`src/rtl/sobel_mag_pipe.sv`:
```
// sobel_mag_pipe: 4-stage pipelined Sobel gradient-magnitude core.
// One 3x3 window in, one saturated magnitude out per cycle over valid/ready,
// with a per-beat magnitude mode and a running per-frame maximum.
// Optional feature macro: SOBEL_THRESH_EN (enables the out_edge comparator).
module sobel_mag_pipe #(
  parameter int PIX_W  = 8,
  parameter int THRESH = 64
) (
  input  logic               clk,
  input  logic               rst,
  input  logic               in_valid,
  output logic               in_ready,
  input  logic               in_sof,
  input  logic [1:0]         in_mode,
  input  logic [9*PIX_W-1:0] in_win,
  output logic               out_valid,
  input  logic               out_ready,
  output logic [PIX_W-1:0]   out_mag,
  output logic               out_sof,
  output logic               out_edge,
  output logic [PIX_W-1:0]   frame_max
);

  localparam int GW = PIX_W + 3;      // signed gradient width
  localparam int MW = PIX_W + 1;      // working magnitude width before saturation
  localparam int RW = 2 * PIX_W + 2;  // radicand width, rounded up to an even bit count

  localparam logic [PIX_W-1:0] M    = '1;
  localparam logic [GW-1:0]    M_GW = {{(GW - PIX_W){1'b0}}, M};

  // Stall-all handshake: every stage moves together when the output slot frees up
  logic adv;
  assign adv      = !out_valid | out_ready;
  assign in_ready = adv & !rst;

  // Zero-extend each pixel into the signed gradient width so differences never wrap
  logic signed [GW-1:0] pix_ext [9];
  genvar gi;
  generate
    for (gi = 0; gi < 9; gi++) begin : g_ext
      assign pix_ext[gi] = $signed({{(GW - PIX_W){1'b0}}, in_win[gi*PIX_W +: PIX_W]});
    end
  endgenerate

  // The centre pixel has a zero weight in both kernels
  logic unused_p4;
  assign unused_p4 = ^pix_ext[4];

  logic signed [GW-1:0] gx_next, gy_next;
  assign gx_next = (pix_ext[2] - pix_ext[0]) + ((pix_ext[5] - pix_ext[3]) <<< 1) + (pix_ext[8] - pix_ext[6]);
  assign gy_next = (pix_ext[0] - pix_ext[6]) + ((pix_ext[1] - pix_ext[7]) <<< 1) + (pix_ext[2] - pix_ext[8]);

  // Absolute value of each gradient, clamped to the pixel range
  logic [GW-1:0]    abs_gx, abs_gy;
  logic [PIX_W-1:0] ax_next, ay_next;
  logic signed [GW-1:0] s1_gx_reg, s1_gy_reg;
  assign abs_gx  = s1_gx_reg[GW-1] ? -s1_gx_reg : s1_gx_reg;
  assign abs_gy  = s1_gy_reg[GW-1] ? -s1_gy_reg : s1_gy_reg;
  assign ax_next = (abs_gx > M_GW) ? M : abs_gx[PIX_W-1:0];
  assign ay_next = (abs_gy > M_GW) ? M : abs_gy[PIX_W-1:0];

  // Unrolled restoring square root: one result bit per iteration, MSB first
  function automatic logic [MW-1:0] isqrt(input logic [RW-1:0] rad);
    logic [RW-1:0] rem, root, bit_v, trial;
    rem   = rad;
    root  = '0;
    bit_v = {{(RW - 1){1'b0}}, 1'b1} << (RW - 2);
    for (int i = 0; i < MW; i++) begin
      trial = root + bit_v;
      if (rem >= trial) begin
        rem  = rem - trial;
        root = (root >> 1) + bit_v;
      end else begin
        root = root >> 1;
      end
      bit_v = bit_v >> 2;
    end
    return root[MW-1:0];
  endfunction

  logic [PIX_W-1:0] s2_ax_reg, s2_ay_reg;
  logic [1:0]       s2_mode_reg;
  logic [PIX_W-1:0] max_a, min_a;
  logic [RW-1:0]    rad;
  logic [MW-1:0]    mag_wide;
  logic [PIX_W-1:0] mag_sat;

  // Mode-selected magnitude at PIX_W+1 bits, then saturated to the pixel range
  always_comb begin
    max_a    = (s2_ax_reg >= s2_ay_reg) ? s2_ax_reg : s2_ay_reg;
    min_a    = (s2_ax_reg >= s2_ay_reg) ? s2_ay_reg : s2_ax_reg;
    rad      = RW'(s2_ax_reg) * RW'(s2_ax_reg) + RW'(s2_ay_reg) * RW'(s2_ay_reg);
    mag_wide = {1'b0, s2_ax_reg} + {1'b0, s2_ay_reg};
    case (s2_mode_reg)
      2'd1:    mag_wide = {1'b0, max_a} + {2'b00, min_a[PIX_W-1:1]};
      2'd2:    mag_wide = isqrt(rad);
      default: mag_wide = {1'b0, s2_ax_reg} + {1'b0, s2_ay_reg};
    endcase
    mag_sat = mag_wide[PIX_W] ? M : mag_wide[PIX_W-1:0];
  end

  logic             s1_valid_reg, s2_valid_reg, s3_valid_reg, out_valid_reg;
  logic             s1_sof_reg, s2_sof_reg, s3_sof_reg, out_sof_reg;
  logic [1:0]       s1_mode_reg;
  logic [PIX_W-1:0] s3_mag_reg, out_mag_reg;

  // Pipeline registers S1..S4; all stages freeze together on a downstream stall
  always_ff @(posedge clk or posedge rst) begin
    if (rst) begin
      s1_valid_reg  <= 1'b0;
      s1_sof_reg    <= 1'b0;
      s1_mode_reg   <= 2'd0;
      s1_gx_reg     <= '0;
      s1_gy_reg     <= '0;
      s2_valid_reg  <= 1'b0;
      s2_sof_reg    <= 1'b0;
      s2_mode_reg   <= 2'd0;
      s2_ax_reg     <= '0;
      s2_ay_reg     <= '0;
      s3_valid_reg  <= 1'b0;
      s3_sof_reg    <= 1'b0;
      s3_mag_reg    <= '0;
      out_valid_reg <= 1'b0;
      out_sof_reg   <= 1'b0;
      out_mag_reg   <= '0;
    end else if (adv) begin
      s1_valid_reg  <= in_valid & in_ready;
      s1_sof_reg    <= in_sof;
      s1_mode_reg   <= in_mode;
      s1_gx_reg     <= gx_next;
      s1_gy_reg     <= gy_next;
      s2_valid_reg  <= s1_valid_reg;
      s2_sof_reg    <= s1_sof_reg;
      s2_mode_reg   <= s1_mode_reg;
      s2_ax_reg     <= ax_next;
      s2_ay_reg     <= ay_next;
      s3_valid_reg  <= s2_valid_reg;
      s3_sof_reg    <= s2_sof_reg;
      s3_mag_reg    <= mag_sat;
      out_valid_reg <= s3_valid_reg;
      out_sof_reg   <= s3_sof_reg;
      out_mag_reg   <= s3_mag_reg;
    end
  end

  assign out_valid = out_valid_reg;
  assign out_sof   = out_sof_reg;
  assign out_mag   = out_mag_reg;

`ifdef SOBEL_THRESH_EN
  localparam logic [31:0] THRESH_U = THRESH;
  logic out_edge_reg;

  // Edge flag registered alongside out_mag so it holds through stalls
  always_ff @(posedge clk or posedge rst) begin
    if (rst) begin
      out_edge_reg <= 1'b0;
    end else if (adv) begin
      out_edge_reg <= (32'(s3_mag_reg) >= THRESH_U);
    end
  end

  assign out_edge = out_edge_reg;
`else
  // Threshold only matters when the comparator is built
  logic unused_thresh;
  assign unused_thresh = (THRESH != 0);
  assign out_edge      = 1'b0;
`endif

  logic [PIX_W-1:0] frame_max_reg;

  // Running frame maximum, updated only when an output beat is actually taken
  always_ff @(posedge clk or posedge rst) begin
    if (rst) begin
      frame_max_reg <= '0;
    end else if (out_valid_reg & out_ready) begin
      if (out_sof_reg) begin
        frame_max_reg <= out_mag_reg;
      end else if (out_mag_reg > frame_max_reg) begin
        frame_max_reg <= out_mag_reg;
      end
    end
  end

  assign frame_max = frame_max_reg;

endmodule

```
`config.mk`:
```
export PLATFORM = asap7
export DESIGN_NAME = sobel_mag_pipe
export DESIGN_NICKNAME = d
export VERILOG_FILES = /design/src/rtl/sobel_mag_pipe.sv
export SDC_FILE = /design/constraint.sdc
export NUM_CORES = 1
export LEC_CHECK = 0
export ABC_AREA = 1
export ABC_CLOCK_PERIOD_IN_PS = 1970
export BUFFER_PORTS_ARGS = -buffer_cell BUFx2_ASAP7_75t_R
export CORE_MARGIN = 1.2
export CORE_UTILIZATION = 45
export CORNER = TC
export DETAILED_ROUTE_END_ITERATION = 8
export SLEW_MARGIN = 40
export SYNTH_ARGS = -nofsm -noshare
export SYNTH_HDL_FRONTEND = slang
export SYNTH_SLANG_ARGS = --single-unit
```
`constraint.sdc`:
```
# times in ps, capacitances in fF
create_clock -name clk -period 1970 [get_ports clk]
set_input_delay 295.5 -clock clk [delete_from_list [all_inputs] [get_ports clk]]
set_output_delay 295.5 -clock clk [all_outputs]
set_load 5 [all_outputs]
```
`asap7_excerpts/config.mk`:
```
# Some lines of asap7/config.mk
# A value set with ?= is a default, which the design's own settings replace.
export DONT_USE_CELLS          = *x1p*_ASAP7* *xp*_ASAP7*
export DONT_USE_CELLS          += SDF* ICG*
export IO_PLACER_H             ?= M4
export IO_PLACER_V             ?= M5
export PLACE_DENSITY ?= 0.60
export MIN_ROUTING_LAYER       ?= M2
export MIN_CLK_ROUTING_LAYER   ?= M4
export MAX_ROUTING_LAYER       ?= M7
```
`asap7_excerpts/tech.lef`:
```
# Some lines of asap7/lef/asap7_tech_1x_201209.lef
LAYER M1
  TYPE ROUTING ;
  DIRECTION VERTICAL ;
  PITCH 0.036 ;
  WIDTH 0.018 ;
END M1
LAYER M2
  TYPE ROUTING ;
  DIRECTION HORIZONTAL ;
  WIDTH 0.018 ;
  PITCH 0.045 0.036 ;
END M2
LAYER M3
  TYPE ROUTING ;
  DIRECTION VERTICAL ;
  PITCH 0.036 ;
  WIDTH 0.018 ;
END M3
LAYER M4
  TYPE ROUTING ;
  DIRECTION HORIZONTAL ;
  PITCH 0.048 ;
  WIDTH 0.024 ;
END M4
LAYER M5
  TYPE ROUTING ;
  DIRECTION VERTICAL ;
  PITCH 0.048 ;
  WIDTH 0.024 ;
END M5
LAYER M6
  TYPE ROUTING ;
  DIRECTION HORIZONTAL ;
  PITCH 0.064 ;
  WIDTH 0.032 ;
END M6
LAYER M7
  TYPE ROUTING ;
  DIRECTION VERTICAL ;
  PITCH 0.064 ;
  WIDTH 0.032 ;
  TYPE ROUTING ;
  DIRECTION VERTICAL ;
END M7
# Some lines of asap7/lef/asap7sc7p5t_28_R_1x_220121a.lef
SITE asap7sc7p5t
  CLASS CORE ;
  SIZE 0.054 BY 0.270 ;
END asap7sc7p5t
```
`asap7_excerpts/setRC.tcl`:
```
# Some lines of asap7/setRC.tcl
# kohm/um and fF/um, for estimates until the routed wires are extracted.
set_layer_rc -layer M2 -resistance 4.62311E-02 -capacitance 1.84542E-01
set_layer_rc -layer M3 -resistance 3.63251E-02 -capacitance 1.53955E-01
set_layer_rc -layer M4 -resistance 2.03083E-02 -capacitance 1.89434E-01
set_layer_rc -layer M5 -resistance 1.93005E-02 -capacitance 1.71593E-01
set_layer_rc -layer M6 -resistance 1.18619E-02 -capacitance 1.76146E-01
set_layer_rc -layer M7 -resistance 1.25311E-02 -capacitance 1.47030E-01
set_wire_rc -signal -resistance 3.23151E-02 -capacitance 1.73323E-01
set_wire_rc -clock -resistance 5.13971E-02 -capacitance 1.44549E-01
```
`asap7_excerpts/cells.lib`:
```
/* An excerpt, not the whole library; the values are those that the flow read. Cells: for some kinds
   of gate, the type with the most total area after synthesis of run 1. Some cells of the worst
   setup path after synthesis of run 1 are included. Delay tables are given for some arcs of that
   path. Where several tables fit an arc's edges, the slowest sets its delay; tables that set no
   delay on this path are left out. Further tables are examples, with their first few index points
   only. Units and nominal conditions, the same in each file, are given once. Everything else is
   left out. */
/* asap7/lib/NLDM/asap7sc7p5t_INVBUF_RVT_TT_nldm_220122.lib.gz */
library (asap7sc7p5t_INVBUF_RVT_TT_nldm_211120) {
  delay_model : table_lookup;
  capacitive_load_unit (1,ff);
  leakage_power_unit : "1pW";
  time_unit : "1ps";
  voltage_unit : "1V";
  nom_temperature : 25;
  nom_voltage : 0.7;
  operating_conditions (PVT_0P7V_25C) {
    process : 1;
    temperature : 25;
    voltage : 0.7;
  }
  lu_table_template (delay_template_7x7_x1) {
    variable_1 : input_net_transition;
    variable_2 : total_output_net_capacitance;
  }
  cell (BUFx6f_ASAP7_75t_R) {
    area : 0.1458;
    pin (Y) {
      direction : output;
      function : "A";
      timing () {
        related_pin : "A";
        timing_sense : positive_unate;
        timing_type : combinational;
        cell_rise (delay_template_7x7_x1) {
          index_1 ("5, 10, 20, 40, 80, 160, 320");
          index_2 ("2.88, 5.76, 11.52, 23.04, 46.08, 92.16, 184.32");
          values ( \
            "14.6889, 17.1104, 21.3629, 29.3102, 44.8283, 75.684, 137.297", \
            "16.4199, 18.8364, 23.095, 31.0416, 46.5694, 77.4367, 139.047", \
            "19.7255, 22.1322, 26.3731, 34.3126, 49.7557, 80.5637, 142.182", \
            "24.7103, 27.1907, 31.4782, 39.4574, 54.9336, 85.8037, 147.427", \
            "31.5073, 34.1041, 38.4662, 46.4557, 61.9693, 92.7839, 154.335", \
            "40.4254, 43.3018, 47.886, 55.9021, 71.342, 102.21, 164.215", \
            "51.7087, 55.0676, 60.1395, 68.4044, 83.7605, 114.497, 176.085" \
          );
        }
      }
    }
    pin (A) {
      direction : input;
      capacitance : 1.20287;
    }
  }
  cell (INVx1_ASAP7_75t_R) {
    area : 0.04374;
    pin (Y) {
      direction : output;
      function : "!A";
      timing () {
        related_pin : "A";
        timing_sense : negative_unate;
        timing_type : combinational;
        cell_rise (delay_template_7x7_x1) {
          index_1 ("5, 10, 20, 40, 80, 160, 320");
          index_2 ("0.72, 1.44, 2.88, 5.76, 11.52, 23.04, 46.08");
          values ( \
            "6.90715, 9.84125, 15.5755, 26.9756, 49.6911, 95.0852, 185.841", \
            "8.69936, 11.6159, 17.3129, 28.738, 51.4415, 96.774, 187.526", \
            "11.5932, 15.2686, 21.1646, 32.4575, 55.0418, 100.506, 191.151", \
            "15.6899, 20.6986, 28.2361, 39.9619, 62.513, 107.798, 198.791", \
            "21.0838, 28.1233, 38.7407, 54.3196, 77.9532, 123.03, 213.516", \
            "28.5652, 38.3047, 53.061, 74.7708, 106.1, 154.007, 243.749", \
            "38.8422, 52.0426, 72.259, 102.852, 146.785, 210.057, 305.864" \
          );
        }
      }
    }
    pin (A) {
      direction : input;
      capacitance : 0.619928;
    }
  }
}
/* asap7/lib/NLDM/asap7sc7p5t_OA_RVT_TT_nldm_211120.lib.gz */
library (asap7sc7p5t_OA_RVT_TT_nldm_211120) {
  lu_table_template (delay_template_7x7_x1) {
    variable_1 : input_net_transition;
    variable_2 : total_output_net_capacitance;
  }
  cell (OAI21x1_ASAP7_75t_R) {
    area : 0.11664;
    pin (Y) {
      direction : output;
      function : "(!A1 * !A2) + (!B)";
      timing () {
        related_pin : "B";
        timing_sense : negative_unate;
        timing_type : combinational;
        when : "(!A1 * A2)";
        cell_rise (delay_template_7x7_x1) {
          index_1 ("5, 10, 20, 40, 80, 160, 320");
          index_2 ("0.72, 1.44, 2.88, 5.76, 11.52, 23.04, 46.08");
          values ( \
            "5.88369, 7.38164, 10.3578, 16.1743, 27.6714, 50.6539, 96.2304", \
            "7.60253, 9.22537, 12.1412, 17.976, 29.5605, 52.441, 97.9558", \
            "10.0604, 12.2765, 15.8883, 21.7398, 33.3176, 56.1454, 101.611", \
            "13.3827, 16.5399, 21.5145, 29.0774, 40.9278, 63.4128, 109.339", \
            "17.9001, 22.2885, 29.1687, 39.7426, 55.1024, 79.0053, 123.973", \
            "23.9921, 30.0369, 39.4875, 54.3169, 75.889, 107.361, 154.853", \
            "32.6278, 40.5544, 53.4187, 73.6242, 103.975, 147.918, 211.22" \
          );
        }
      }
    }
    pin (A1) {
      direction : input;
      capacitance : 1.1124;
    }
    pin (A2) {
      direction : input;
      capacitance : 0.952497;
    }
    pin (B) {
      direction : input;
      capacitance : 1.25069;
    }
  }
}
/* asap7/lib/NLDM/asap7sc7p5t_SEQ_RVT_TT_nldm_220123.lib */
library (asap7sc7p5t_SEQ_RVT_TT_nldm_220123) {
  cell (DFFASRHQNx1_ASAP7_75t_R) {
    area : 0.37908;
    leakage_power () {
      value : 288.555;
    }
    pin (QN) {
      direction : output;
      function : "IQN";
    }
    pin (CLK) {
      direction : input;
      capacitance : 0.462899;
    }
    pin (D) {
      direction : input;
      capacitance : 0.561679;
    }
    pin (RESETN) {
      direction : input;
      capacitance : 0.73979;
    }
    pin (SETN) {
      direction : input;
      capacitance : 1.07945;
    }
    ff (IQN,IQNN) {
      clear : "!SETN";
      clocked_on : "CLK";
      next_state : "!D";
      preset : "!RESETN";
    }
  }
}
/* asap7/lib/NLDM/asap7sc7p5t_SIMPLE_RVT_TT_nldm_211120.lib.gz */
library (asap7sc7p5t_SIMPLE_RVT_TT_nldm_211120) {
  power_lut_template (power_template_7x7_x1) {
    variable_1 : input_transition_time;
    variable_2 : total_output_net_capacitance;
  }
  cell (FAx1_ASAP7_75t_R) {
    area : 0.20412;
    leakage_power () {
      value : 212.189;
    }
    pin (CON) {
      direction : output;
      function : "(!A * !B) + (!A * !CI) + (!B * !CI)";
      internal_power () {
        related_pin : "CI";
        when : "(!A * B)";
        rise_power (power_template_7x7_x1) {
          index_1 ("5, 10");
          index_2 ("0.72, 1.44, 2.88");
          values ( \
            "0.210659, 0.211477, 0.212252", \
            "0.209169, 0.209889, 0.210842" \
          );
        }
      }
    }
    pin (SN) {
      direction : output;
      function : "(A * B * !CI) + (A * !B * CI) + (!A * B * CI) + (!A * !B * !CI)";
    }
    pin (A) {
      direction : input;
      capacitance : 1.82696;
    }
    pin (B) {
      direction : input;
      capacitance : 1.99671;
    }
    pin (CI) {
      direction : input;
      capacitance : 1.49446;
    }
  }
  cell (NOR2x1_ASAP7_75t_R) {
    area : 0.08748;
    leakage_power () {
      value : 82.0628;
    }
    pin (Y) {
      direction : output;
      function : "(!A * !B)";
    }
    pin (A) {
      direction : input;
      capacitance : 1.00136;
    }
    pin (B) {
      direction : input;
      capacitance : 1.01718;
    }
  }
}
```
Use of the excerpt's cells after synthesis of run 1
Instances and area
  FAx1: count 138, total area 28.169 um^2
  DFFASRHQNx1: count 73, total area 27.673 um^2
  NOR2x1: count 213, total area 18.633 um^2
  INVx1: count 338, total area 14.784 um^2
  OAI21x1: count 99, total area 11.547 um^2
  BUFx6f: count 4, total area 0.583 um^2
  other types (33): count 757, total area 83.777 um^2
  all cells: count 1622, total area 185.166 um^2

Worst setup path after synthesis of run 1, arc by arc
No wires, ideal clock.
Start of the path
  kind: register -> register
  clock arrival at the launching flip-flop: 0.0 ps
Arcs
  DFFASRHQNx1: pins CLK -> QN, edges rise -> rise, input transition 0.0 ps, load 2.49 fF, cell delay 61.0 ps, output arrival 61.0 ps
  BUFx2: pins A -> Y, edges rise -> rise, input transition 35.8 ps, load 9.47 fF, cell delay 43.4 ps, output arrival 104.3 ps
  NOR2x1: pins A -> Y, edges rise -> fall, input transition 45.2 ps, load 2.96 fF, cell delay 29.6 ps, output arrival 133.9 ps
  XOR2x2: pins B -> Y, edges fall -> rise, input transition 32.3 ps, load 1.83 fF, cell delay 42.4 ps, output arrival 176.3 ps
  XOR2x2: pins A -> Y, edges rise -> fall, input transition 14.6 ps, load 2.00 fF, cell delay 30.2 ps, output arrival 206.5 ps
  FAx1: pins B -> CON, edges fall -> rise, input transition 14.0 ps, load 1.82 fF, cell delay 32.2 ps, output arrival 238.7 ps
  FAx1: pins CON -> SN, edges rise -> fall, input transition 51.6 ps, load 1.49 fF, cell delay 25.6 ps, output arrival 264.3 ps
  FAx1: pins CI -> CON, edges fall -> rise, input transition 39.0 ps, load 2.00 fF, cell delay 39.7 ps, output arrival 304.0 ps
  FAx1: pins CON -> SN, edges rise -> fall, input transition 57.9 ps, load 1.49 fF, cell delay 26.8 ps, output arrival 330.8 ps
  FAx1: pins CI -> CON, edges fall -> rise, input transition 45.7 ps, load 0.62 fF, cell delay 29.9 ps, output arrival 360.6 ps
  FAx1: pins CON -> SN, edges rise -> fall, input transition 41.0 ps, load 0.62 fF, cell delay 17.7 ps, output arrival 378.4 ps
  INVx1: pins A -> Y, edges fall -> rise, input transition 32.0 ps, load 2.00 fF, cell delay 21.2 ps, output arrival 399.6 ps
  (+39 left out)
  INVx1: pins A -> Y, edges fall -> rise, input transition 12.6 ps, load 1.25 fF, cell delay 11.8 ps, output arrival 1507.8 ps
  OAI21x1: pins B -> Y, edges rise -> fall, input transition 14.6 ps, load 1.94 fF, cell delay 14.8 ps, output arrival 1522.6 ps
  OAI21x1: pins A2 -> Y, edges fall -> rise, input transition 18.5 ps, load 5.24 fF, cell delay 31.6 ps, output arrival 1554.2 ps
  BUFx6f: pins A -> Y, edges rise -> rise, input transition 52.4 ps, load 10.13 fF, cell delay 32.6 ps, output arrival 1586.8 ps
  NAND2x1: pins B -> Y, edges rise -> fall, input transition 20.2 ps, load 0.96 fF, cell delay 11.2 ps, output arrival 1598.1 ps
  AOI21x1: pins A2 -> Y, edges fall -> rise, input transition 12.8 ps, load 2.19 fF, cell delay 18.2 ps, output arrival 1616.2 ps
  NOR2x1: pins A -> Y, edges rise -> fall, input transition 32.8 ps, load 1.10 fF, cell delay 18.3 ps, output arrival 1634.6 ps
  OAI21x1: pins A1 -> Y, edges fall -> rise, input transition 18.4 ps, load 0.96 fF, cell delay 15.5 ps, output arrival 1650.1 ps
  AOI21x1: pins A2 -> Y, edges rise -> fall, input transition 18.3 ps, load 1.25 fF, cell delay 12.4 ps, output arrival 1662.4 ps
  OAI21x1: pins B -> Y, edges fall -> rise, input transition 14.7 ps, load 0.99 fF, cell delay 9.5 ps, output arrival 1671.9 ps
  NAND2x1: pins B -> Y, edges rise -> fall, input transition 17.2 ps, load 0.96 fF, cell delay 10.5 ps, output arrival 1682.4 ps
  AOI21x1: pins A2 -> Y, edges fall -> rise, input transition 13.9 ps, load 0.56 fF, cell delay 11.9 ps, output arrival 1694.4 ps
At the end point
  data arrival time: 1694.4 ps
  data required time: 1947.8 ps
  slack: 253.4 ps

==> results.md, run 1 <==
Clock tree
• 9 — TritonCTS buffer count
• done — CTS tree
• 0 — number of hold buffers added after cts
• 3 — H-tree levels
• 73 — number of sinks driven by the clock tree
• 67 ps — clock latency on the worst-skew pair
• BUFx4_ASAP7_75t_R — buffer type at the clock tree root
• 25 ps — Worst-path clk slew
• 2 — Longest Clk Path Bufs

Worst setup path
• 83 ps — CP max stage delay
• 1913 ps — Worst Path Arrival
• flip-flop — type of element launching the critical path
• s2_ay_reg[0]$_DFFE_PP0P_ — Setup crit start
• reg2reg — type of the worst setup path
• FAx1_ASAP7_75t_R — highest-delay cell along the critical path
• flip-flop — element type at the critical path end
• 19 — Max Fanout on Critical Path
• OAI21x1_ASAP7_75t_R — Crit path top cell by count
• 2018 ps — Worst EP required
• s2_ay_reg[0]$_DFFE_PP0P_ — Reg-to-Reg Start

Routing
• 12600 — total number of vias
• 1.88 mm — length of routed M3 wiring
• 3.37 mm — Final Routed Wirelength
• 4 — detailed-routing iteration count for the pre-antenna-repair pass
• 0 — remaining antenna violation count after routing
• 6.49 — DR vias/cell
• 204 um — M4 wirelength from detailed routing
• 0 — DRC violation count after routing
• 254 — count of routing violations after the opening detailed-route iteration
• 1.73 um — detail-routed net length per standard cell
• M5 — Top Metal Used
• 1.22 mm — M2 wire length

Timing
• 0.440 — remaining max-slew budget at the tightest pin
• 0 — # setup viols final
• no — RSZ-0062 raised after global routing
• 1865 ps — Min Clock Period, post-route
• 0.947 — final cycle utilization of the critical path
• 5.49 ps — clk_skew
• 0 — final number of hold-violating endpoints
• 536 MHz — Highest Clock Rate
• 0 ps — accumulated negative setup slack
• 0 — max-slew violation count
• 179 ps — measured slew at the worst slew-check pin

Floorplanning
• 404 sq um — core area
• 0.459 — effective utilization at floorplan
• 515 sq um — floorplan die area
• 74 — row count
• 22.7 um — die height
• 22.7 um — DIE WIDTH
• 99 — number of primary I/O pins

Synthesis
• FAx1_ASAP7_75t_R, DFFASRHQNx1_ASAP7_75t_R, NOR2x1_ASAP7_75t_R, XOR2x2_ASAP7_75t_R, INVx1_ASAP7_75t_R — dominant cells by area after synthesis
• 0.152 — portion of synthesized cell area occupied by the leading cell type
• FAx1_ASAP7_75t_R — Yosys top cell by area
• 1 — count of yosys warnings during synthesis
• 39 — count of unique library cells instantiated by Yosys
• 0.114 sq um — syn avg cell area
• 1622 — Cells after Synth
• 73 — flop and latch count out of synthesis
• 0.149 — share of synthesized area occupied by flip-flops and latches
• 185 sq um — Post-Syn Area

Worst hold path
• reg2reg — Hold/Removal Path Class
• s2_ay_reg[0]$_DFFE_PP0P_ — startpoint of the most critical hold path

Placed design
• 89 — count of port buffers added during placement
• 2.96 mm — detailed placement HPWL
• 0.562 — GP Congestion

Cells and area
• 2011 — total number of nets in the final design
• 9.40% — signed area change from the synthesized netlist to the final layout
• INVx1_ASAP7_75t_R, NOR2x1_ASAP7_75t_R, NAND2x1_ASAP7_75t_R — commonest non-fill, non-tap cells in the layout
• INVx1_ASAP7_75t_R — most common cell after layout, fill and taps aside
• 11 — number of flip-flops under the largest register name
• 0 — Antenna Diode Count
• 0.221 — layout cell share with drive strength beyond 1

Global routing
• 77 — pin count of the biggest net entering global routing
• 0.0823 — global-route total usage across every layer
• 12300 — vias in the first global route
• 0 — sum of overflow across all layers after global routing
• 5.70 mm — wire length of the first global-routing pass

Flow run
• 0 — count of maximum capacitance violations

Status
• finished, final reports clean — outcome

==> per-layer routing <==
| layer | track usage | vias to the layer above |
|---|---|---|
| M3 | 0.190 | 440 |
| M5 | 0.0115 | 0 |
| M6 | 0 | 0 |
| M4 | 0.0156 | 46 |
| M2 | 0.178 | 7162 |
| M1 | - | 4993 |
| M7 | 0 | - |
==> cell families (layout without fill, tap and decap cells) <==
group                      after synthesis  after routing  synth area share
and+or+nand+nor                        497            497             0.250
buffers and inverters                  400            505             0.107
xor gates and xnor gates               117            117             0.101
adders and majority gates              148            148             0.159
other                                    2             74          0.000472
DFF                                     73             73             0.149
AOI/OAI and AO/OA                      385            385             0.232
==> cells in the mapped netlist <==
library cell	number
AOI221x1_ASAP7_75t_R	2
NOR2x1_ASAP7_75t_R	213
XOR2x2_ASAP7_75t_R	95
AO21x1_ASAP7_75t_R	102
AO22x1_ASAP7_75t_R	8
XNOR2x2_ASAP7_75t_R	22
AO32x1_ASAP7_75t_R	11
AOI211x1_ASAP7_75t_R	1
AND2x2_ASAP7_75t_R	48
OA21x2_ASAP7_75t_R	17
AND3x1_ASAP7_75t_R	13
AOI22x1_ASAP7_75t_R	28
INVx3_ASAP7_75t_R	2
NOR2x2_ASAP7_75t_R	9
TIEHIx1_ASAP7_75t_R	1
AOI21x1_ASAP7_75t_R	99
AO221x1_ASAP7_75t_R	1
OA22x2_ASAP7_75t_R	1
NAND3x1_ASAP7_75t_R	17
NAND2x1_ASAP7_75t_R	161
FAx1_ASAP7_75t_R	138
BUFx2_ASAP7_75t_R	43
DFFASRHQNx1_ASAP7_75t_R	73
NOR3x1_ASAP7_75t_R	9
OR2x2_ASAP7_75t_R	5
OAI21x1_ASAP7_75t_R	99
BUFx3_ASAP7_75t_R	4
OR4x1_ASAP7_75t_R	1
OA211x2_ASAP7_75t_R	12
INVx1_ASAP7_75t_R	338
BUFx4f_ASAP7_75t_R	4
BUFx6f_ASAP7_75t_R	4
TIELOx1_ASAP7_75t_R	1
AND2x4_ASAP7_75t_R	2
OR3x1_ASAP7_75t_R	13
MAJx2_ASAP7_75t_R	10
OAI22x1_ASAP7_75t_R	4
NAND2x2_ASAP7_75t_R	6
INVx2_ASAP7_75t_R	5
==> worst max-delay path, delay by kind of cell, from the launching register on <==
kind,cells,cell delay (ps)
adder cells (fa/ha/maj),5,251
buffers and inverters,17,447
AO/OA/AOI/OAI,22,531
flip-flops,1,67
XOR/XNOR,1,50
AND/OR/NAND/NOR,22,469
==> path summary, 6_finish.rpt <==
check | to | depth (start not counted) | slack, ps
max in group asynchronous | s1_gy_reg[5]$_DFFE_PP0P_ | 5 | 1632
hold reg to reg | s2_ay_reg[0]$_DFFE_PP0P_ | 1 | 58
hold / removal | s2_ay_reg[0]$_DFFE_PP0P_ | 1 | 58
min in group asynchronous | s1_sof_reg$_DFFE_PP0P_ | 3 | 248
setup / recovery | s3_mag_reg[0]$_DFFE_PP0P_ | 67 | 105
setup reg to reg | s3_mag_reg[0]$_DFFE_PP0P_ | 67 | 105
==> final cells by class <==
cell class | instances | area [sq um]
well taps | 148 | 4.32
tie cells | 74 | 3.24
clock buffers | 11 | 1.33
multi-input cells | 1147 | 138
clock inverters | 5 | 0.933
fillers | 2271 | 201
inverters | 345 | 15.3
repair buffers | 144 | 12.1
flip-flops and latches | 73 | 27.7
==> what timing repair did <==
action,in CTS,in global routing
setup buffers,0,18
setup endpoints to repair,0,1
gates resized for setup,0,1
==> stage by stage <==
stage               hold WS (ps)  std cells   util  worst slack, ps  cell area (sq um)
floorplan                   58.5       1694      -              253                188
global placement            58.5       1911  0.490             57.9                198
detailed placement          58.9       1911  0.490             41.9                198
CTS                         58.2       1927  0.496             41.2                200
global route                60.1       1947  0.502             9.65                203
finish                      58.0       1947  0.502              105                203
Power of run 1 is left out: the tool's default activity adds up to more than one toggle a clock period on the data nets, which glitch-free logic cannot reach.
==> run 2, diff against run 1 <==
--- a/config.mk
+++ b/config.mk
@@ -8,10 +8,14 @@
 export ABC_AREA = 1
 export ABC_CLOCK_PERIOD_IN_PS = 1970
 export BUFFER_PORTS_ARGS = -buffer_cell BUFx2_ASAP7_75t_R
+export CELL_PAD_IN_SITES_DETAIL_PLACEMENT = 0
+export CELL_PAD_IN_SITES_GLOBAL_PLACEMENT = 1
 export CORE_MARGIN = 1.2
 export CORE_UTILIZATION = 45
 export CORNER = TC
 export DETAILED_ROUTE_END_ITERATION = 8
+export PLACE_DENSITY_LB_ADDON = 0.1
+export RECOVER_POWER = 25
 export SLEW_MARGIN = 40
 export SYNTH_ARGS = -nofsm -noshare
 export SYNTH_HDL_FRONTEND = slang
==> results.md, run 2 (synthesized netlist as in run 1, its figures left out) <==
Status
• finished, final reports clean — outcome

Cells and area
• 11 — number of flip-flops under the largest register name
• 2020 — total number of nets in the final design
• 0.224 — layout cell share with drive strength beyond 1
• 0 — Antenna Diode Count
• 9.22% — signed area change from the synthesized netlist to the final layout
• INVx1_ASAP7_75t_R, NOR2x1_ASAP7_75t_R, NAND2x1_ASAP7_75t_R — commonest non-fill, non-tap cells in the layout
• INVx1_ASAP7_75t_R — most common cell after layout, fill and taps aside

Clock tree
• 0 — number of hold buffers added after cts
• 0 — post_cts resized
• 24 ps — Worst-path clk slew
• 66 ps — clock latency on the worst-skew pair
• 9 — TritonCTS buffer count
• 2 — Longest Clk Path Bufs
• done — CTS tree
• BUFx4_ASAP7_75t_R — buffer type at the clock tree root
• 3 — H-tree levels
• 73 — number of sinks driven by the clock tree

Routing
• 3.44 mm — Final Routed Wirelength
• 0 — DRC violation count after routing
• 276 — count of routing violations after the opening detailed-route iteration
• 1.76 um — detail-routed net length per standard cell
• 1.95 mm — length of routed M3 wiring
• 1.26 mm — M2 wire length
• 179 um — M4 wirelength from detailed routing
• 4 — detailed-routing iteration count for the pre-antenna-repair pass
• 0 — remaining antenna violation count after routing
• M5 — Top Metal Used
• 6.42 — DR vias/cell
• 12600 — total number of vias

Worst setup path
• 2017 ps — Worst EP required
• flip-flop — type of element launching the critical path
• 13 — Max Fanout on Critical Path
• FAx1_ASAP7_75t_R — highest-delay cell along the critical path
• reg2reg — type of the worst setup path
• AOI21x1_ASAP7_75t_R — Crit path top cell by count
• 86 ps — CP max stage delay
• 1915 ps — Worst Path Arrival
• flip-flop — element type at the critical path end

Placed design
• 0.554 — GP Congestion
• 89 — count of port buffers added during placement
• 3.03 mm — detailed placement HPWL

Global routing
• 77 — pin count of the biggest net entering global routing
• 0 — sum of overflow across all layers after global routing
• 0.0841 — global-route total usage across every layer
• 12300 — vias in the first global route
• 5.77 mm — wire length of the first global-routing pass

Worst hold path
• reg2reg — Hold/Removal Path Class

Floorplanning
• 22.7 um — die height
• 74 — row count
• 515 sq um — floorplan die area
• 0.459 — effective utilization at floorplan
• 22.7 um — DIE WIDTH
• 404 sq um — core area
• 99 — number of primary I/O pins

Flow run
• 0 — count of maximum capacitance violations

Timing
• 4.76 ps — clk_skew
• 177 ps — measured slew at the worst slew-check pin
• no — RSZ-0062 raised after global routing
• 1868 ps — Min Clock Period, post-route
• 0.448 — remaining max-slew budget at the tightest pin
• 0 ps — accumulated negative setup slack
• 0 — final number of hold-violating endpoints
• 535 MHz — Highest Clock Rate
• 0.948 — final cycle utilization of the critical path
• 0 — # setup viols final
• 0 — max-slew violation count

-- run 2: changes by cell type in the layout (fill, tap and decap cells not counted), sizes merged --
cell     previous run  this run
BUF               155       163
CKINVDC             2         0
INV               348       351
-- run 2: worst max-delay path, delay by kind of cell, from the launching register on --
| kind | cells | cell delay (ps) |
|---|---|---|
| AOI/OAI and AO/OA | 27 | 637 |
| xor gates and xnor gates | 1 | 50 |
| adders and majority gates | 5 | 251 |
| buffers and inverters | 16 | 419 |
| DFF | 1 | 65 |
| and+or+nand+nor | 18 | 406 |
-- run 2: through the flow --
step	utilization	instance area [sq um]	setup slack (ps)	hold slack, ps	cells
detailed placement	0.491	198	34.4	59.5	1914
global route	0.501	202	1.85	60.6	1956
finish	0.501	202	102	58.5	1956
floorplan	-	188	253	58.5	1694
global placement	0.491	198	37.3	58.9	1914
CTS	0.494	200	33.6	58.9	1930
-- run 2: timing repair --
item	CTS	global route
hold endpoints to repair	0	0
setup buffers	0	23
endpoints found under the setup margin	0	1
-- run 2: worst paths after layout --
kind	start	cells after the start	slack, ps	end
worst max-delay path	s2_ay_reg[0]$_DFFE_PP0P_	67	102	s3_mag_reg[0]$_DFFE_PP0P_
worst max register to register	s2_ay_reg[0]$_DFFE_PP0P_	67	102	s3_mag_reg[0]$_DFFE_PP0P_
max in group asynchronous	rst	5	1521	s1_gy_reg[0]$_DFFE_PP0P_
worst min register to register	s2_ay_reg[0]$_DFFE_PP0P_	1	59	s2_ay_reg[0]$_DFFE_PP0P_
worst min-delay path	s2_ay_reg[0]$_DFFE_PP0P_	1	59	s2_ay_reg[0]$_DFFE_PP0P_
min in group asynchronous	rst	3	247	s1_sof_reg$_DFFE_PP0P_
-- run 2: per-layer routing --
metal	GRT usage	vias to the layer above
M7	0	-
M6	0	0
M5	0.0119	0
M4	0.0164	45
M3	0.195	341
M2	0.179	7147
M1	-	5020
-- run 2: area by class of cell --
class                      count  area [sq um]
clock buffer                  10         0.991
timing repair buffer         153          12.6
clock inverter                 6         0.525
sequential                    73          27.7
multi-input combinational   1147           138
inverter                     345          15.3
fill                        2357           201
tap                          148          4.32
tie                           74          3.24
Power of run 2 is left out for the same reason.
==> run 3, diff against run 2 <==
--- a/config.mk
+++ b/config.mk
@@ -5,8 +5,8 @@
 export SDC_FILE = /design/constraint.sdc
 export NUM_CORES = 1
 export LEC_CHECK = 0
-export ABC_AREA = 1
-export ABC_CLOCK_PERIOD_IN_PS = 1970
+export ABC_AREA = 0
+export ABC_CLOCK_PERIOD_IN_PS = 1535
 export BUFFER_PORTS_ARGS = -buffer_cell BUFx2_ASAP7_75t_R
 export CELL_PAD_IN_SITES_DETAIL_PLACEMENT = 0
 export CELL_PAD_IN_SITES_GLOBAL_PLACEMENT = 1
==> constraint.sdc (replaced) <==
# times in ps, capacitances in fF
create_clock -name clk -period 1535 [get_ports clk]
set_input_delay 230.25 -clock clk [delete_from_list [all_inputs] [get_ports clk]]
set_output_delay 230.25 -clock clk [all_outputs]
set_load 5 [all_outputs]
==> results.md, run 3 <==
Global routing
• 0 — sum of overflow across all layers after global routing
• 76 — pin count of the biggest net entering global routing
• 0.0922 — global-route total usage across every layer
• 6.69 mm — wire length of the first global-routing pass
• 14200 — vias in the first global route

Cells and area
• 11 — number of flip-flops under the largest register name
• 0 — Antenna Diode Count
• 2213 — total number of nets in the final design
• 2475 — fill cell count
• BUFx3_ASAP7_75t_R — most common cell after layout, fill and taps aside
• BUFx3_ASAP7_75t_R, INVx1_ASAP7_75t_R, FAx1_ASAP7_75t_R — commonest non-fill, non-tap cells in the layout
• 27.7 sq um — area taken by flip-flops and latches
• 19.4% — signed area change from the synthesized netlist to the final layout
• 149 sq um — multi-input logic area
• 0.446 — layout cell share with drive strength beyond 1

Worst hold path
• 1 — hold path cells
• s3_valid_reg$_DFFE_PP0P_ — startpoint of the most critical hold path
• reg2reg — Hold/Removal Path Class
• out_valid$_DFFE_PP0P_ — worst hold path endpoint

Clock tree
• 9 — TritonCTS buffer count
• 2 — Longest Clk Path Bufs
• 0 — number of hold buffers added after cts
• BUFx4_ASAP7_75t_R — buffer type at the clock tree root
• 73 — number of sinks driven by the clock tree
• done — CTS tree
• 3 — H-tree levels
• 66 ps — clock latency on the worst-skew pair
• 27 ps — Worst-path clk slew

Floorplanning
• 0.459 — effective utilization at floorplan
• 426 sq um — core area
• 99 — number of primary I/O pins
• 23.2 um — DIE WIDTH
• 76 — row count
• 539 sq um — floorplan die area
• 23.2 um — die height

Status
• finished, violations left — outcome
• setup timing — failing checks

Routing
• 0 — DRC violation count after routing
• 6.85 — DR vias/cell
• 0 — remaining antenna violation count after routing
• 306 — count of routing violations after the opening detailed-route iteration
• 14700 — total number of vias
• 4 — detailed-routing iteration count for the pre-antenna-repair pass
• 4.03 mm — Final Routed Wirelength
• 1.87 um — detail-routed net length per standard cell

Timing
• 1.05 — final cycle utilization of the critical path
• 0.449 — remaining max-slew budget at the tightest pin
• -81.4 ps — final setup margin
• yes — RSZ-0062 raised after global routing
• 2 — # setup viols final
• 0 — final number of hold-violating endpoints
• 1616 ps — Min Clock Period, post-route
• 5.05 ps — clk_skew
• 0 — max-slew violation count
• 619 MHz — Highest Clock Rate
• 176 ps — measured slew at the worst slew-check pin

Synthesis
• 52 — count of unique library cells instantiated by Yosys
• 1.00 — ys async rst share
• FAx1_ASAP7_75t_R, DFFASRHQNx1_ASAP7_75t_R, XNOR2x2_ASAP7_75t_R, INVx1_ASAP7_75t_R, AO21x1_ASAP7_75t_R — dominant cells by area after synthesis
• 1608 — Cells after Synth
• INVx1_ASAP7_75t_R, FAx1_ASAP7_75t_R, AO21x1_ASAP7_75t_R — commonest cells in the synthesized netlist
• 1 — count of yosys warnings during synthesis
• 73 — flop and latch count out of synthesis
• 0.121 sq um — syn avg cell area
• DFFASRHQNx1_ASAP7_75t_R — most frequently used flop master after synthesis
• 195 sq um — Post-Syn Area
• 0.144 — portion of synthesized cell area occupied by the leading cell type
• FAx1_ASAP7_75t_R — Yosys top cell by area
• 0.142 — share of synthesized area occupied by flip-flops and latches
• INVx1_ASAP7_75t_R — most repeated cell in the gate-level netlist after synthesis

Placed design
• -144 ps — dpl ws
• 0.573 — GP Congestion
• 3.46 mm — detailed placement HPWL
• 89 — count of port buffers added during placement

Worst setup path
• 47 — cell depth of the worst setup path
• 8 — Max Fanout on Critical Path
• s2_ax_reg[2]$_DFFE_PP0P_ — Reg-to-Reg Start
• compound AO/OA/AOI/OAI gates — largest delay contributor family on the critical path
• -81 ps — slack of the worst reg-to-reg path
• 47 — Register-to-Register Path Depth
• reg2reg — type of the worst setup path
• FAx1_ASAP7_75t_R — highest-delay cell along the critical path
• 1585 ps — Worst EP required
• flip-flop — element type at the critical path end
• 9 — number of buffers and inverters on the critical path
• FAx1_ASAP7_75t_R — Crit path top cell by count
• 74 ps — CP max stage delay
• s3_mag_reg[0]$_DFFE_PP0P_ — Reg-to-Reg End
• 1666 ps — Worst Path Arrival
• flip-flop — type of element launching the critical path

Flow run
• 0 — count of maximum capacitance violations

[run 3: cell count changes in the layout (fill, tap and decap cells not counted), moves of 60 or more]
cell | before | now
XNOR2x2_ASAP7_75t_R | 22 | 101
OAI21x1_ASAP7_75t_R | 99 | 18
XOR2x2_ASAP7_75t_R | 95 | 35
NOR2x1_ASAP7_75t_R | 213 | 62
INVx1_ASAP7_75t_R | 336 | 264
NAND2x1_ASAP7_75t_R | 161 | 85
BUFx3_ASAP7_75t_R | 57 | 284
[run 3: metal layers]
metal | GRT usage | vias up | routed length (um) | share of wire
M7 | 0 | - | 0 | 0
M4 | 0.0152 | 48 | 235 | 0.058
M1 | - | 5774 | - | -
M3 | 0.214 | 502 | 2250 | 0.56
M5 | 0.00991 | 0 | 47 | 0.012
M6 | 0 | 0 | 0 | 0
M2 | 0.202 | 8415 | 1500 | 0.37
[run 3: worst reg2reg max path: cells and delay by family, from the launching register on]
| kind | cells | stage delay (ps) |
|---|---|---|
| buf+inv | 9 | 208 |
| xor+xnor | 3 | 108 |
| compound gates | 18 | 568 |
| simple gates | 9 | 295 |
| flops | 1 | 70 |
| fa+ha+maj | 8 | 353 |
[run 3: kinds of logic after synthesis]
logic type / synth area share
adders and majority gates: 0.180
and+or+nand+nor: 0.215
other: 0.000448
DFF: 0.142
buffers and inverters: 0.0957
xor gates and xnor gates: 0.114
AOI/OAI and AO/OA: 0.254
[run 3: what timing repair did]
action,4_1_cts,5_1_grt
endpoints found under the setup margin,2,2
pin swaps,50,10
setup buffers,14,2
resized for setup,13,2
[run 3: worst max path at each step]
stage                                 to                      from  slack [ps]
3_3_place_gp   s3_mag_reg[0]$_DFFE_PP0P_  s2_ax_reg[2]$_DFFE_PP0P_        -138
6_report       s3_mag_reg[0]$_DFFE_PP0P_  s2_ax_reg[2]$_DFFE_PP0P_         -81
4_1_cts        s3_mag_reg[0]$_DFFE_PP0P_  s2_ax_reg[2]$_DFFE_PP0P_         -81
2_1_floorplan  s3_mag_reg[0]$_DFFE_PP0P_  s2_ax_reg[6]$_DFFE_PP0P_        -114
3_5_place_dp   s3_mag_reg[0]$_DFFE_PP0P_  s2_ax_reg[2]$_DFFE_PP0P_        -144
5_1_grt        s3_mag_reg[0]$_DFFE_PP0P_  s2_ax_reg[2]$_DFFE_PP0P_        -144
[run 3: area by class of cell]
type | count | area share
clock inverter | 7 | 0.00513
inverter | 267 | 0.0503
clock buffer | 9 | 0.00394
tie | 74 | 0.0139
tap | 152 | 0.0190
timing repair buffer | 394 | 0.148
sequential | 73 | 0.119
multi-input combinational | 1177 | 0.641
[run 3: stage by stage]
stage                     instances   util  setup TNS [ps]  area, sq um  hold WS [ps]
after global placement         2117  0.536            -228          228          54.5
after detailed placement       2117  0.536            -241          228          55.2
after global routing           2153  0.548            -240          233          53.7
after CTS                      2147  0.545            -114          232          53.2
after floorplan                1680      -            -168          199          53.2
final                          2153  0.548            -113          233          51.2
Power of run 3 is left out for the same reason.
